File: config.mk
export PLATFORM = ihp-sg13g2
export DESIGN_NAME = sram_boot_arbiter
export DESIGN_NICKNAME = d
export VERILOG_FILES = /design/src/rtl/sram_boot_pkg.sv /design/src/rtl/boot_sram_mux.sv /design/src/rtl/sram_boot_arbiter.sv
export SDC_FILE = /design/constraint.sdc
export NUM_CORES = 1
export LEC_CHECK = 0
export ABC_AREA = 1
export BUFFER_PORTS_ARGS = -buffer_cell sg13g2_buf_4
export CAP_MARGIN = 20
export CORE_MARGIN = 22
export CORE_UTILIZATION = 27
export CTS_BUF_LIST = sg13g2_buf_4
export CTS_CLUSTER_SIZE = 8
export DETAILED_ROUTE_END_ITERATION = 6
export SETUP_SLACK_MARGIN = 0.2
export SYNTH_ARGS = -nofsm -noshare
export SYNTH_HDL_FRONTEND = slang
export SYNTH_SLANG_ARGS = --single-unit
File: constraint.sdc
create_clock -name ck16 -period 3.2 [get_ports ck16]
set_input_delay 0.64 -clock ck16 [delete_from_list [all_inputs] [get_ports ck16]]
set_output_delay 0.64 -clock ck16 [all_outputs]
set_load 0.005 [all_outputs]
File: src/rtl/sram_boot_pkg.sv
// Shared types and constants for the power-up SRAM loader and its pin mux.
package sram_boot_pkg;

  typedef enum logic [2:0] {
    IDLE,
    SETUP,
    STROBE,
    HOLD,
    ACK,
    WAIT_LOW,
    RELEASE,
    DONE
  } state_e;

  localparam int BYTES_PER_WORD     = 4;
  localparam int WRITE_PHASE_CYCLES = 3;

  // Byte 0 is the least significant byte and is written first.
  function automatic logic [7:0] byte_sel(input logic [31:0] word, input logic [1:0] idx);
    return word[8*idx +: 8];
  endfunction

endpackage

File: src/rtl/boot_sram_mux.sv
// SRAM pin select: the loader owns the pins until the ROM images are in place,
// after which the core drives them and sees read data.
module boot_sram_mux (
  input  logic        sel_core,
  input  logic [20:0] ld_addr,
  input  logic [7:0]  ld_data,
  input  logic        ld_oe,
  input  logic        ld_we_n,
  input  logic [20:0] core_addr,
  input  logic [7:0]  core_dout,
  input  logic        core_we_n,
  input  logic [7:0]  sram_data_in,
  output logic [20:0] sram_addr,
  output logic [7:0]  sram_data_out,
  output logic        sram_data_oe,
  output logic        sram_we_n,
  output logic [7:0]  core_din
);

  always_comb begin
    if (sel_core) begin
      sram_addr     = core_addr;
      sram_data_out = core_dout;
      sram_data_oe  = ~core_we_n;
      sram_we_n     = core_we_n;
      core_din      = sram_data_in;
    end else begin
      sram_addr     = ld_addr;
      sram_data_out = ld_data;
      sram_data_oe  = ld_oe;
      sram_we_n     = ld_we_n;
      core_din      = 8'hFF;
    end
  end

endmodule

File: src/rtl/sram_boot_arbiter.sv
// Power-up loader: copies the boot word stream into SRAM at ROM_BASE, then hands
// the SRAM to the CPC core and releases its reset after RELEASE_DELAY cycles.
module sram_boot_arbiter
  import sram_boot_pkg::*;
#(
  parameter logic [20:0] ROM_BASE      = 21'h040000,
  parameter int unsigned LOAD_BYTES    = 49152,
  parameter int unsigned RELEASE_DELAY = 16
) (
  input  logic        ck16,
  input  logic        pown_reset_n,
  input  logic [31:0] host_bootdata,
  input  logic        host_bootdata_req,
  output logic        host_bootdata_ack,
  output logic        host_rom_initialised,
  output logic        core_reset_n,
  input  logic [20:0] core_sram_addr,
  input  logic [7:0]  core_sram_dout,
  input  logic        core_sram_we_n,
  output logic [7:0]  core_sram_din,
  output logic [20:0] sram_addr,
  output logic [7:0]  sram_data_out,
  output logic        sram_data_oe,
  input  logic [7:0]  sram_data_in,
  output logic        sram_we_n,
  output state_e      dbg_state
);

  // Boot handshake: req is a level meaning "host_bootdata holds a word"; it is
  // only sampled in IDLE. ack pulses one cycle once all bytes of the word are
  // written, and the loader then waits for req to drop before taking another.

  state_e      state_q, state_d;
  logic [31:0] word_q, word_d;
  logic [1:0]  k_q, k_d;
  logic [31:0] cnt_q, cnt_d, cnt_inc;
  logic [31:0] rel_q, rel_d;
  logic        ack_q, ack_d;
  logic        init_q, init_d;
  logic        core_rst_n_q, core_rst_n_d;
  logic        we_n_q, we_n_d;
  logic        oe_q, oe_d;
  logic [20:0] addr_q, addr_d;
  logic [7:0]  data_q, data_d;

  assign cnt_inc = cnt_q + 32'd1;

  always_comb begin
    state_d      = state_q;
    word_d       = word_q;
    k_d          = k_q;
    cnt_d        = cnt_q;
    rel_d        = rel_q;
    ack_d        = 1'b0;
    init_d       = init_q;
    core_rst_n_d = core_rst_n_q;
    we_n_d       = 1'b1;
    oe_d         = oe_q;
    addr_d       = addr_q;
    data_d       = data_q;
    case (state_q)
      IDLE: begin
        if (cnt_q >= LOAD_BYTES) begin
          state_d = RELEASE;
          init_d  = 1'b1;
          oe_d    = 1'b0;
        end else if (host_bootdata_req) begin
          word_d  = host_bootdata;
          k_d     = 2'd0;
          addr_d  = ROM_BASE + cnt_q[20:0];
          data_d  = host_bootdata[7:0];
          oe_d    = 1'b1;
          state_d = SETUP;
        end
      end
      SETUP: begin
        we_n_d  = 1'b0;
        state_d = STROBE;
      end
      STROBE: state_d = HOLD;
      HOLD: begin
        cnt_d = cnt_inc;
        // Bytes past LOAD_BYTES in the final word are dropped, never strobed.
        if (k_q != 2'(BYTES_PER_WORD - 1) && cnt_inc < LOAD_BYTES) begin
          k_d     = k_q + 2'd1;
          addr_d  = ROM_BASE + cnt_inc[20:0];
          data_d  = byte_sel(word_q, k_q + 2'd1);
          state_d = SETUP;
        end else begin
          ack_d   = 1'b1;
          oe_d    = 1'b0;
          state_d = ACK;
        end
      end
      ACK:      state_d = WAIT_LOW;
      WAIT_LOW: if (!host_bootdata_req) state_d = IDLE;
      RELEASE: begin
        if (rel_q + 32'd1 >= RELEASE_DELAY) begin
          core_rst_n_d = 1'b1;
          state_d      = DONE;
        end else begin
          rel_d = rel_q + 32'd1;
        end
      end
      DONE:    state_d = DONE;
      default: state_d = IDLE;
    endcase
  end

  always_ff @(posedge ck16 or negedge pown_reset_n) begin
    if (!pown_reset_n) begin
      state_q      <= IDLE;
      word_q       <= 32'd0;
      k_q          <= 2'd0;
      cnt_q        <= 32'd0;
      rel_q        <= 32'd0;
      ack_q        <= 1'b0;
      init_q       <= 1'b0;
      core_rst_n_q <= 1'b0;
      we_n_q       <= 1'b1;
      oe_q         <= 1'b0;
      addr_q       <= ROM_BASE;
      data_q       <= 8'd0;
    end else begin
      state_q      <= state_d;
      word_q       <= word_d;
      k_q          <= k_d;
      cnt_q        <= cnt_d;
      rel_q        <= rel_d;
      ack_q        <= ack_d;
      init_q       <= init_d;
      core_rst_n_q <= core_rst_n_d;
      we_n_q       <= we_n_d;
      oe_q         <= oe_d;
      addr_q       <= addr_d;
      data_q       <= data_d;
    end
  end

  assign host_bootdata_ack    = ack_q;
  assign host_rom_initialised = init_q;
  assign core_reset_n         = core_rst_n_q;
  assign dbg_state            = state_q;

  boot_sram_mux u_mux (
    .sel_core      (init_q),
    .ld_addr       (addr_q),
    .ld_data       (data_q),
    .ld_oe         (oe_q),
    .ld_we_n       (we_n_q),
    .core_addr     (core_sram_addr),
    .core_dout     (core_sram_dout),
    .core_we_n     (core_sram_we_n),
    .sram_data_in  (sram_data_in),
    .sram_addr     (sram_addr),
    .sram_data_out (sram_data_out),
    .sram_data_oe  (sram_data_oe),
    .sram_we_n     (sram_we_n),
    .core_din      (core_sram_din)
  );

endmodule

==> reports/metrics.yaml, run 1 <==
cells_and_area:
  multi_input_area_um2: 5270
  fin_area_um2: 15200
  final_util_pct: 32.7
  regArea_um2: 6610
  layout.cells.non_filler: 971
  fillers: 3062
  final_nets: 1039
  syn2layout_area_growth_pct: 20.2
  drive_gt1_share_pct: 21.6
  n_antenna_cell: 0
routing:
  avgViaCountPerCell: 5.68
  via_count: 5511
  wl_per_cell_um: 24.9
  drtAntennaViolNets: 0
  drc: 0
  drtIter0Drc: 263
  wirelength_um: 24200
  first_pass_iters: 4
clock_network:
  cts-root-buf: "buf_4"
  path_clk_slew_ns: 0.04
  h-tree-depth: 5
  cts_made_buffers: 49
  cts_tree: "done"
  cts_sinks: 135
  insertion_delay_ns: 0.40
  cts_max_path_buffers: 3
  hold_buffers: 0
floorplan:
  nWellTaps: 0
  core_um2: 46600
  io_pins: 118
  die_w_um: 261
  initial_core_util_pct: 27.2
  dieArea_um2: 68000
  chipHeight_um: 261
  num_rows: 57
setup_path:
  crit_path_start: "cnt_q[7]"
  endpoint_kind: "register"
  cp_slowest_cell: "dfrbpq_1"
  worstPathRequired_ns: 3.48
  cpPeakStageDelay_ns: 0.22
  crit_buf_inv: 4
  cp.depth: 20
  critPathTopFamily: "simple AND/OR/NAND/NOR gates"
  critPathMaxFanout: 8
  crit_type: "reg -> reg"
  arrival_ns: 3.03
  crit_top_cell: "nand3_1"
  worstSetupEndpoint: "addr_q[10]"
  reg2reg_depth: 20
  critPathLaunchType: "register"
  reg2reg_to: "addr_q[10]"
  crit_chain: "nand2_2, nor2_1, nand2_1, nor2_2, nand4_1, buf_2, nor3_2, nand3_1, nor3_2, nand4_1, nor2_2, nand3_1, xnor2_1, nor2b_1, nand3_1, buf_2, buf_1, buf_1, nand3_1, nand2_1"
  rrSetupSlack_ns: 0.45
  rr_startpoint: "cnt_q[7]"
placed_design:
  gp_congestion: 0.511
  dp_cells: 909
  dp_hpwl_um: 19100
  place_area_um2: 14400
  preCtsSetupSlack_ns: 0.253
  port-buffer-count: 117
synth:
  synth_xor_area_share_pct: 5.04
  postSynthAreaPerCell_um2: 16.5
  synthSimpleGateAreaFrac_pct: 23.1
  synth_comb_area_leader: "simple AND/OR/NAND/NOR gates"
  netlist_area_um2: 12700
  synth_cell_types: 31
  yosys_warnings: 1
  syn-num-nets: 839
  muxShareOfSynthArea_pct: 7.01
  synth-main-ff-cell: "dfrbpq_1"
  synth_compound_area_share_pct: 6.39
  yosys_register_bits: 135
  syn_inst: 766
  yosysSeqAreaShare_pct: 52.2
sta:
  period_share_pct: 86.0
  hold_slack_ns: 0.278
  worst_slack_ns: 0.448
  max_freq_mhz: 363
  slew_violations: 0
  drv_fanout: 1
  maxSlewHeadroom_pct: 82.9
  setup_violations: 0
  finalHoldViolCount: 0
  tightest_slew_ns: 0.429
  rsz0062_at_grt: "yes"
  fin_worst_skew_ns: 0.0157
  setup_tns_ns: 0
  min_period_ns: 2.75
run_status:
  status: "complete, but fails checks"
  violations: "max-fanout violations"
grt:
  grt.overflow.total: 0
  track_usage_pct: 4.82
  grt_pass1_wl_um: 38400
  antenna_found_initial: 0
  grt_max_degree: 17
  grt_pass1_vias: 5761
pwr:
  ir_drop_v: 0.00527
  p_per_area_nw_per_um2: 311
  p_leak_nw: 2040
  p_total_mw: 4.73
job:
  drv_cap: 0
hold_path:
  hold_class: "reg -> reg"
## area by class of cell
class                      count  area share (%)
sequential                   135            43.4
multi-input combinational    521            34.6
timing repair buffer         185            14.4
clock buffer                  49            4.67
inverter                      74            2.68
clock inverter                 7           0.250
## power breakdown
group	total (mW)	switching, mW	internal (mW)
sequential	2.77	0.145	2.63
clock	1.02	0.456	0.564
combinational	0.938	0.448	0.490
total	4.73	1.05	3.68
## state kept, by name, summed over array words and instances (netlist names)
name	cells
cnt_q	32
rel_q	32
word_q	32
addr_q	21
data_q	8
dbg_state	3
k_q	2
core_reset_n	1
host_bootdata_ack	1
host_rom_initialised	1
oe_q	1
we_n_q	1
## worst min path at each step
stage / start / to / cells after the start
finish: rel_q[3] / rel_q[3] / 1
global route: addr_q[19] / addr_q[19] / 2
CTS: rel_q[3] / rel_q[3] / 1
detailed placement: addr_q[17] / addr_q[17] / 2
global placement: rel_q[3] / rel_q[3] / 1
floorplan: addr_q[16] / addr_q[16] / 2
## Yosys cell counts (3+ instances only)
| cell | number | area share [%] |
|---|---|---|
| inv_1 | 73 | 3.1 |
| nor2_1 | 61 | 3.5 |
| nand2b_1 | 11 | 0.79 |
| xor2_1 | 8 | 0.92 |
| mux2_1 | 49 | 7.0 |
| nor3_1 | 13 | 0.93 |
| buf_1 | 26 | 1.5 |
| a21oi_1 | 24 | 1.7 |
| buf_2 | 3 | 0.21 |
| nor2_2 | 21 | 1.8 |
| nor2b_1 | 18 | 1.3 |
| a21o_1 | 10 | 1.0 |
| buf_8 | 4 | 0.74 |
| nor3_2 | 5 | 0.64 |
| xnor2_1 | 36 | 4.1 |
| dfrbpq_1 | 135 | 52 |
| nand4_1 | 14 | 1.2 |
| a22oi_1 | 16 | 1.4 |
| nor4_1 | 4 | 0.34 |
| nand2_2 | 10 | 0.86 |
| o21ai_1 | 29 | 2.1 |
| nand2_1 | 135 | 7.7 |
| nand3_1 | 50 | 3.6 |
## cells by family (layout without fill, tap and decap cells)
logic type / Yosys count / in the layout
AO/OA/AOI/OAI: 81 / 81
XOR/XNOR: 44 / 44
buffers and inverters: 110 / 315
flip-flops: 135 / 135
multiplexers: 49 / 49
AND/OR/NAND/NOR: 347 / 347
## layer usage
metal   global-route usage [%]  vias up  routed length [um]  part of all wire, %
Metal4                       0        6                 297                  1.2
Metal5                       0        -                  25                 0.10
Metal3                    7.49       65               10300                   43
Metal1                       -     3007                   -                    -
Metal2                    12.3     2433               13600                   56
## cell usage in the layout, fill, tap and decap left out
master    instances
and3_1            2
nand3b_1          1
xnor2_1          36
nand4_1          14
buf_2             4
nand2_2          10
dfrbpq_1        135
mux2_1           49
a21oi_2           2
and2_1            1
nor2b_1          18
nand2b_1         11
o21ai_1          29
a21o_1           10
nor2_1           61
nor4_1            4
nor2_2           21
inv_4             1
buf_1            64
nor3_1           13
a21oi_1          24
xor2_1            8
inv_1            80
nand3_1          50
a22oi_1          16
buf_4           166
nor2b_2           1
nor3_2            5
nand2_1         135
## timing repair
| item | 4_1_cts | 5_1_grt |
|---|---|---|
| setup buffers | 0 | 6 |
| setup endpoints to repair | 0 | 33 |
| resized for setup | 0 | 3 |
Power figures use the tool's default switching activity.
==> inputs of run 2 (changes only) <==
--- a/config.mk
+++ b/config.mk
@@ -10,7 +10,7 @@
 export CAP_MARGIN = 20
 export CORE_MARGIN = 22
 export CORE_UTILIZATION = 27
-export CTS_BUF_LIST = sg13g2_buf_4
+export CTS_BUF_LIST = sg13g2_buf_8
 export CTS_CLUSTER_SIZE = 8
 export DETAILED_ROUTE_END_ITERATION = 6
 export SETUP_SLACK_MARGIN = 0.2
==> reports/metrics.yaml, run 2 (synthesis results as in run 1) <==
run_status:
  status: "complete, but fails checks"  # unchanged
  violations: "max-fanout violations"  # unchanged
grt:
  grt-busiest-layer: "Metal2"  # unchanged
  metal2_usage_pct: 12.2  # was 12.3%
  antenna_found_initial: 0  # unchanged
  grt_pass1_vias: 5775  # was 5761
  metal3_usage_pct: 7.55  # was 7.49%
  grt_pass1_wl_um: 38500  # was 38400 um
  grt_max_degree: 17  # unchanged
  track_usage_pct: 4.81  # was 4.82%
  grt.overflow.total: 0  # unchanged
  metal4_usage_pct: 0  # unchanged
setup_path:
  crit_chain: "nand2_2, nor2_1, nand2_1, nor2_2, nand4_1, buf_2, nor3_2, nand3_1, nor3_2, nand4_1, nor2_2, nand3_1, xnor2_1, nor2b_1, nand3_1, buf_2, buf_1, buf_2, nand3_1, nand2_1"  # was nand2_2, nor2_1, nand2_1, nor2_2, nand4_1, buf_2, nor3_2, nand3_1, nor3_2, nand4_1, nor2_2, nand3_1, xnor2_1, nor2b_1, nand3_1, buf_2, buf_1, buf_1, nand3_1, nand2_1
  crit_type: "reg -> reg"  # unchanged
  crit_buf_inv: 4  # unchanged
  crit_top_cell: "nand3_1"  # unchanged
  cp_slowest_cell: "dfrbpq_1"  # unchanged
  critPathLaunchType: "register"  # unchanged
  critPathTopFamily: "simple AND/OR/NAND/NOR gates"  # unchanged
  endpoint_kind: "register"  # unchanged
  critPathMaxFanout: 8  # unchanged
  arrival_ns: 2.92  # was 3.03 ns
  cpPeakStageDelay_ns: 0.22  # about the same
  worstPathRequired_ns: 3.38  # was 3.48 ns
routing:
  drtIter0Drc: 268  # was 263
  via_count: 5459  # was 5511
  first_pass_iters: 4  # unchanged
  wirelength_um: 24100  # was 24200 um
  drtAntennaViolNets: 0  # unchanged
  drc: 0  # unchanged
  avgViaCountPerCell: 5.62  # was 5.68
  wl_per_cell_um: 24.8  # was 24.9 um
clock_network:
  cts-root-buf: "buf_8"  # was buf_4
  cts_made_buffers: 49  # unchanged
  cts_tree: "done"  # unchanged
  insertion_delay_ns: 0.31  # was 0.40 ns
  path_clk_slew_ns: 0.02  # was 0.04 ns
  cts_sinks: 135  # unchanged
  h-tree-depth: 5  # unchanged
  hold_buffers: 0  # unchanged
  cts_max_path_buffers: 3  # unchanged
floorplan:
  nWellTaps: 0  # unchanged
  num_rows: 57  # unchanged
  initial_core_util_pct: 27.2  # unchanged
  die_w_um: 261  # unchanged
  chipHeight_um: 261  # unchanged
  io_pins: 118  # unchanged
  core_um2: 46600  # unchanged
  dieArea_um2: 68000  # unchanged
cells_and_area:
  n_antenna_cell: 0  # unchanged
  final_nets: 1039  # unchanged
  drive_gt1_share_pct: 21.7  # was 21.6%
  reg_top3: "cnt_q: 32 flops, rel_q: 32 flops, word_q: 32 flops"  # unchanged
  syn2layout_area_growth_pct: 23.7  # was 20.2%
  final_util_pct: 33.6  # was 32.7%
  final_cell_mix: "135 x nand2_1, 135 x dfrbpq_1, 117 x buf_4, 80 x inv_1, 63 x buf_1"  # was 166 x buf_4, 135 x nand2_1, 135 x dfrbpq_1, 80 x inv_1, 64 x buf_1
sta:
  period_share_pct: 85.7  # was 86.0%
  setup_violations: 0  # unchanged
  maxSlewHeadroom_pct: 83.7  # was 82.9%
  finalHoldViolCount: 0  # unchanged
  min_period_ns: 2.74  # was 2.75 ns
  setup_tns_ns: 0  # unchanged
  max_freq_mhz: 365  # was 363 MHz
  worst_slack_ns: 0.459  # was 0.448 ns
  drv_fanout: 1  # unchanged
  slew_violations: 0  # unchanged
  hold_slack_ns: 0.277  # was 0.278 ns
  tightest_slew_ns: 0.408  # was 0.429 ns
  rsz0062_at_grt: "yes"  # unchanged
  fin_worst_skew_ns: 0.0105  # was 0.0157 ns
placed_design:
  dp_hpwl_um: 19100  # unchanged
  gp_congestion: 0.511  # unchanged
  preCtsSetupSlack_ns: 0.253  # unchanged
  port-buffer-count: 117  # unchanged
job:
  drv_cap: 0  # unchanged
hold_path:
  hold_class: "reg -> reg"  # unchanged
pwr:
  ir_drop_v: 0.00822  # was 0.00527 V
  p_leak_nw: 2030  # was 2040 nW
  p_per_area_nw_per_um2: 344  # was 311 nW/um2
-- run 2: changes by cell type in the layout (fill, tap and decap cells not counted) --
cell	before	now
buf_4	166	117
buf_8	0	49
buf_1	64	63
buf_2	4	5
-- run 2: through the flow --
step	power (mW)	instances	area, um2
2_1_floorplan	3.34	766	12700
3_3_place_gp	3.74	909	14400
3_5_place_dp	3.75	909	14400
4_1_cts	5.45	965	15600
5_1_grt	5.64	971	15700
6_report	5.40	971	15700
-- run 2: cell type report --
type / instances / area, um2
flip-flops and latches: 135 / 6610
repair buffers: 185 / 2200
clock inverters: 7 / 38.1
fillers: 3023 / 31000
clock buffers: 49 / 1160
inverters: 74 / 408
multi-input cells: 521 / 5270
-- run 2: path summary, 6_finish.rpt --
check	start	end	slack [ns]	cells past startpoint
min in group asynchronous	pown_reset_n	addr_q[19]	0.56	1
worst max register to register	cnt_q[7]	addr_q[10]	0.46	20
worst min register to register	rel_q[3]	rel_q[3]	0.28	1
worst min-delay path	rel_q[3]	rel_q[3]	0.28	1
max in group asynchronous	pown_reset_n	rel_q[29]	1.90	4
worst max-delay path	cnt_q[7]	addr_q[10]	0.46	20
-- run 2: timing repair --
action | in CTS | in global routing
endpoints found under the setup margin | 0 | 35
setup buffers | 0 | 6
resized for setup | 0 | 4
-- run 2: worst reg2reg max path, stage by stage (launching register included) --
cell	delay [ns]
dfrbpq_1	0.22
nand2_2	0.06
nor2_1	0.07
nand2_1	0.07
nor2_2	0.11
nand4_1	0.11
buf_2	0.12
nor3_2	0.12
nand3_1	0.18
nor3_2	0.17
nand4_1	0.19
nor2_2	0.12
nand3_1	0.16
xnor2_1	0.12
nor2b_1	0.15
nand3_1	0.12
buf_2	0.16
buf_1	0.14
buf_2	0.14
nand3_1	0.05
nand2_1	0.05
-- run 2: power by group --
group          internal (mW)  switching, mW  total [mW]
combinational          0.490          0.447       0.938
clock                   1.12          0.557        1.68
sequential              2.64          0.143        2.78
-- run 2: metal layers --
layer	wire, um	up-vias	part of all wire, %
Metal1	-	3014	-
Metal2	13400	2382	56
Metal3	10300	63	43
Metal4	396	0	1.6
Metal5	0	-	0
==> inputs of run 3 (changes only) <==
--- a/config.mk
+++ b/config.mk
@@ -8,12 +8,16 @@
 export ABC_AREA = 1
 export BUFFER_PORTS_ARGS = -buffer_cell sg13g2_buf_4
 export CAP_MARGIN = 20
+export CELL_PAD_IN_SITES_DETAIL_PLACEMENT = 0
+export CELL_PAD_IN_SITES_GLOBAL_PLACEMENT = 1
 export CORE_MARGIN = 22
 export CORE_UTILIZATION = 27
 export CTS_BUF_LIST = sg13g2_buf_8
 export CTS_CLUSTER_SIZE = 8
 export DETAILED_ROUTE_END_ITERATION = 6
+export PLACE_DENSITY_LB_ADDON = 0.1
 export SETUP_SLACK_MARGIN = 0.2
 export SYNTH_ARGS = -nofsm -noshare
 export SYNTH_HDL_FRONTEND = slang
+export SYNTH_HIERARCHICAL = 1
 export SYNTH_SLANG_ARGS = --single-unit
==> reports/metrics.yaml, run 3 <==
run_status:
  status: "complete, but fails checks"  # unchanged
  violations: "max-fanout violations"  # unchanged
job:
  drv_cap: 0  # unchanged
routing:
  wirelength_um: 29200  # was 24100 um
  first_pass_iters: 4  # unchanged
  drtAntennaViolNets: 0  # unchanged
  top_layer: "Metal4"  # unchanged
  metal4WireLength_um: 123  # was 396 um
  wl_per_cell_um: 28.2  # was 24.8 um
  avgViaCountPerCell: 5.57  # was 5.62
  via_count: 5773  # was 5459
  drtIter0Drc: 144  # was 268
  drc: 0  # unchanged
  wl_metal2_um: 15700  # was 13400 um
  wl_metal3_um: 13300  # was 10300 um
grt:
  grt.overflow.total: 0  # unchanged
  grt_pass1_wl_um: 44700  # was 38500 um
  antenna_found_initial: 0  # unchanged
  grt_max_degree: 17  # unchanged
  track_usage_pct: 5.73  # was 4.81%
  grt_pass1_vias: 6370  # was 5775
clock_network:
  insertion_delay_ns: 0.30  # was 0.31 ns
  cts_max_path_buffers: 3  # unchanged
  cts_sinks: 135  # unchanged
  cts_tree: "done"  # unchanged
  path_clk_slew_ns: 0.02  # about the same
  h-tree-depth: 5  # unchanged
  hold_buffers: 0  # unchanged
  cts_made_buffers: 49  # unchanged
  cts-root-buf: "buf_8"  # unchanged
setup_path:
  worstPathRequired_ns: 3.38  # about the same
  rrSetupSlack_ns: 0.49  # was 0.46 ns
  critPathMaxFanout: 8  # unchanged
  crit_type: "reg -> reg"  # unchanged
  endpoint_kind: "register"  # unchanged
  critPathLaunchType: "register"  # unchanged
  cpPeakStageDelay_ns: 0.22  # about the same
  crit_chain: "nand2_2, nor3_2, nand3_1, nor2_1, nand2_2, nor2_2, nand2_2, nor3_2, nand4_1, buf_4, nor3_2, nand4_1, xnor2_1, nor3_2, nand3_1, nand2_2, buf_8, buf_8, buf_8, buf_1, o21ai_1"  # was nand2_2, nor2_1, nand2_1, nor2_2, nand4_1, buf_2, nor3_2, nand3_1, nor3_2, nand4_1, nor2_2, nand3_1, xnor2_1, nor2b_1, nand3_1, buf_2, buf_1, buf_2, nand3_1, nand2_1
  cp_slowest_cell: "nand4_1"  # was dfrbpq_1
  arrival_ns: 2.89  # was 2.92 ns
  critPathTopFamily: "simple AND/OR/NAND/NOR gates"  # unchanged
  crit_buf_inv: 5  # was 4
floorplan:
  nWellTaps: 0  # unchanged
  core_um2: 46800  # was 46600 um2
  chipHeight_um: 262  # was 261 um
  initial_core_util_pct: 27.4  # was 27.2%
  io_pins: 118  # unchanged
  die_w_um: 262  # was 261 um
  dieArea_um2: 68600  # was 68000 um2
  num_rows: 57  # unchanged
sta:
  min_period_ns: 2.71  # was 2.74 ns
  fin_worst_skew_ns: 0.00722  # was 0.0105 ns
  setup_violations: 0  # unchanged
  slew_violations: 0  # unchanged
  setup_tns_ns: 0  # unchanged
  rsz0062_at_grt: "no"  # was yes
  maxSlewHeadroom_pct: 80.5  # was 83.7%
  tightest_slew_ns: 0.490  # was 0.408 ns
  max_freq_mhz: 369  # was 365 MHz
  period_share_pct: 84.8  # was 85.7%
  finalHoldViolCount: 0  # unchanged
  drv_fanout: 1  # unchanged
synth:
  syn-num-nets: 885  # was 839
  synth_compound_area_share_pct: 7.61  # was 6.39%
  synth_cell_types: 26  # was 31
  synthSimpleGateAreaFrac_pct: 24.4  # was 23.1%
  postSynthAreaPerCell_um2: 15.8  # was 16.5 um2
  yosys_warnings: 4  # was 1
  yosysSeqAreaShare_pct: 51.6  # was 52.2%
  synth_top_cells_by_area: "dfrbpq_1 52%, nand2_1 9.0%, inv_1 4.5%, nor2_1 4.2%, o21ai_1 4.1%"  # was dfrbpq_1 52%, nand2_1 7.7%, mux2_1 7.0%, xnor2_1 4.1%, nand3_1 3.6%
  synth_top_cell_area_share_pct: 51.6  # was 52.2%
  yosys_register_bits: 135  # unchanged
  synth-main-ff-cell: "dfrbpq_1"  # unchanged
  yosysMostFrequentCell: "nand2_1"
  synth_xor_area_share_pct: 4.08  # was 5.04%
  synth_top_area_cell: "dfrbpq_1"  # unchanged
  muxShareOfSynthArea_pct: 3.82  # was 7.01%
  syn_inst: 812  # was 766
  synth_comb_area_leader: "simple AND/OR/NAND/NOR gates"  # unchanged
  netlist_area_um2: 12800  # was 12700 um2
  synth_common_cells: "159 x nand2_1, 135 x dfrbpq_1, 106 x inv_1"  # was 135 x dfrbpq_1, 135 x nand2_1, 73 x inv_1
pwr:
  p_per_area_nw_per_um2: 325  # was 344 nW/um2
  p_leak_nw: 2010  # was 2030 nW
  ir_drop_v: 0.00719  # was 0.00822 V
cells_and_area:
  final_util_pct: 34.1  # was 33.6%
  final_nets: 1104  # was 1039
  syn2layout_area_growth_pct: 24.5  # was 23.7%
  final_common_cell: "nand2_1"
  n_antenna_cell: 0  # unchanged
  final_cell_mix: "159 x nand2_1, 135 x dfrbpq_1, 118 x buf_4, 113 x inv_1, 75 x nor2_1"  # was 135 x nand2_1, 135 x dfrbpq_1, 117 x buf_4, 80 x inv_1, 63 x buf_1
  reg_top3: "cnt_q: 32 flops, rel_q: 32 flops, word_q: 32 flops"  # unchanged
  drive_gt1_share_pct: 21.4  # was 21.7%
hold_path:
  hold_class: "reg -> reg"  # unchanged
placed_design:
  port-buffer-count: 117  # unchanged
  dp_hpwl_um: 23200  # was 19100 um
  gp_congestion: 0.531  # was 0.511
==> run 3: cell count changes after synthesis, sizes merged, moves of 6 or more <==
cell,delta
mux2,-22
nor2b,-7
o21ai,+29
inv,+34
nor3,+11
xor2,-7
nand3,-18
nor4,+6
nor2,-6
a21o,-9
nand2,+40
buf,-6
==> run 3: metal layers <==
| metal | global-route usage [%] | up-vias |
|---|---|---|
| Metal1 | - | 3157 |
| Metal2 | 13.6 | 2592 |
| Metal3 | 9.68 | 24 |
| Metal4 | 0 | 0 |
| Metal5 | 0 | - |
==> run 3: final cells by class <==
| class | count | area [um2] |
|---|---|---|
| timing repair buffer | 198 | 2400 |
| sequential | 135 | 6610 |
| clock inverter | 7 | 38.1 |
| clock buffer | 49 | 1160 |
| multi-input combinational | 539 | 5150 |
| fill | 3111 | 30900 |
| inverter | 108 | 599 |
==> run 3: metrics by stage <==
stage / cells / total power, mW / worst slack [ns] / cell area, um2 / hold slack [ns]
4_1_cts: 1025 / 5.23 / 0.279 / 15800 / 0.276
3_3_place_gp: 969 / 3.53 / 0.432 / 14600 / 0.269
2_1_floorplan: 812 / 3.10 / 0.900 / 12800 / 0.255
5_1_grt: 1036 / 5.43 / 0.196 / 16000 / 0.283
6_report: 1036 / 5.18 / 0.487 / 16000 / 0.271
3_5_place_dp: 969 / 3.52 / 0.314 / 14600 / 0.268
==> run 3: final timing paths <==
| kind | depth (start not counted) | start | to |
|---|---|---|---|
| max | 21 | cnt_q[8] | addr_q[4] |
| min | 1 | addr_q[16] | addr_q[16] |
| max reg2reg | 21 | cnt_q[8] | addr_q[4] |
| min reg2reg | 1 | addr_q[16] | addr_q[16] |
| max in group asynchronous | 5 | pown_reset_n | dbg_state[2] |
| min in group asynchronous | 2 | pown_reset_n | rel_q[14] |
==> run 3: worst reg2reg max path, delay by kind of cell (launching register included) <==
kind,cells,stage delay [ns]
compound gates,1,0.07
xor+xnor,1,0.17
buf+inv,5,0.48
flops,1,0.21
simple gates,14,1.66
==> run 3: logic make-up (layout without fill, tap and decap cells) <==
group | count (synthesis) | in the layout
simple gates | 372 | 372
xor+xnor | 36 | 36
flops | 135 | 135
mux | 27 | 27
compound gates | 104 | 104
buf+inv | 138 | 362
==> run 3: power by group <==
| part | internal (mW) | switching (mW) | total (mW) |
|---|---|---|---|
| logic | 0.392 | 0.479 | 0.871 |
| clock network | 1.13 | 0.576 | 1.70 |
| registers | 2.50 | 0.100 | 2.60 |
==> run 3: repair_timing <==
action	CTS	global route
setup buffers	0	11
endpoints found under the setup margin	0	35
gates resized for setup	0	7
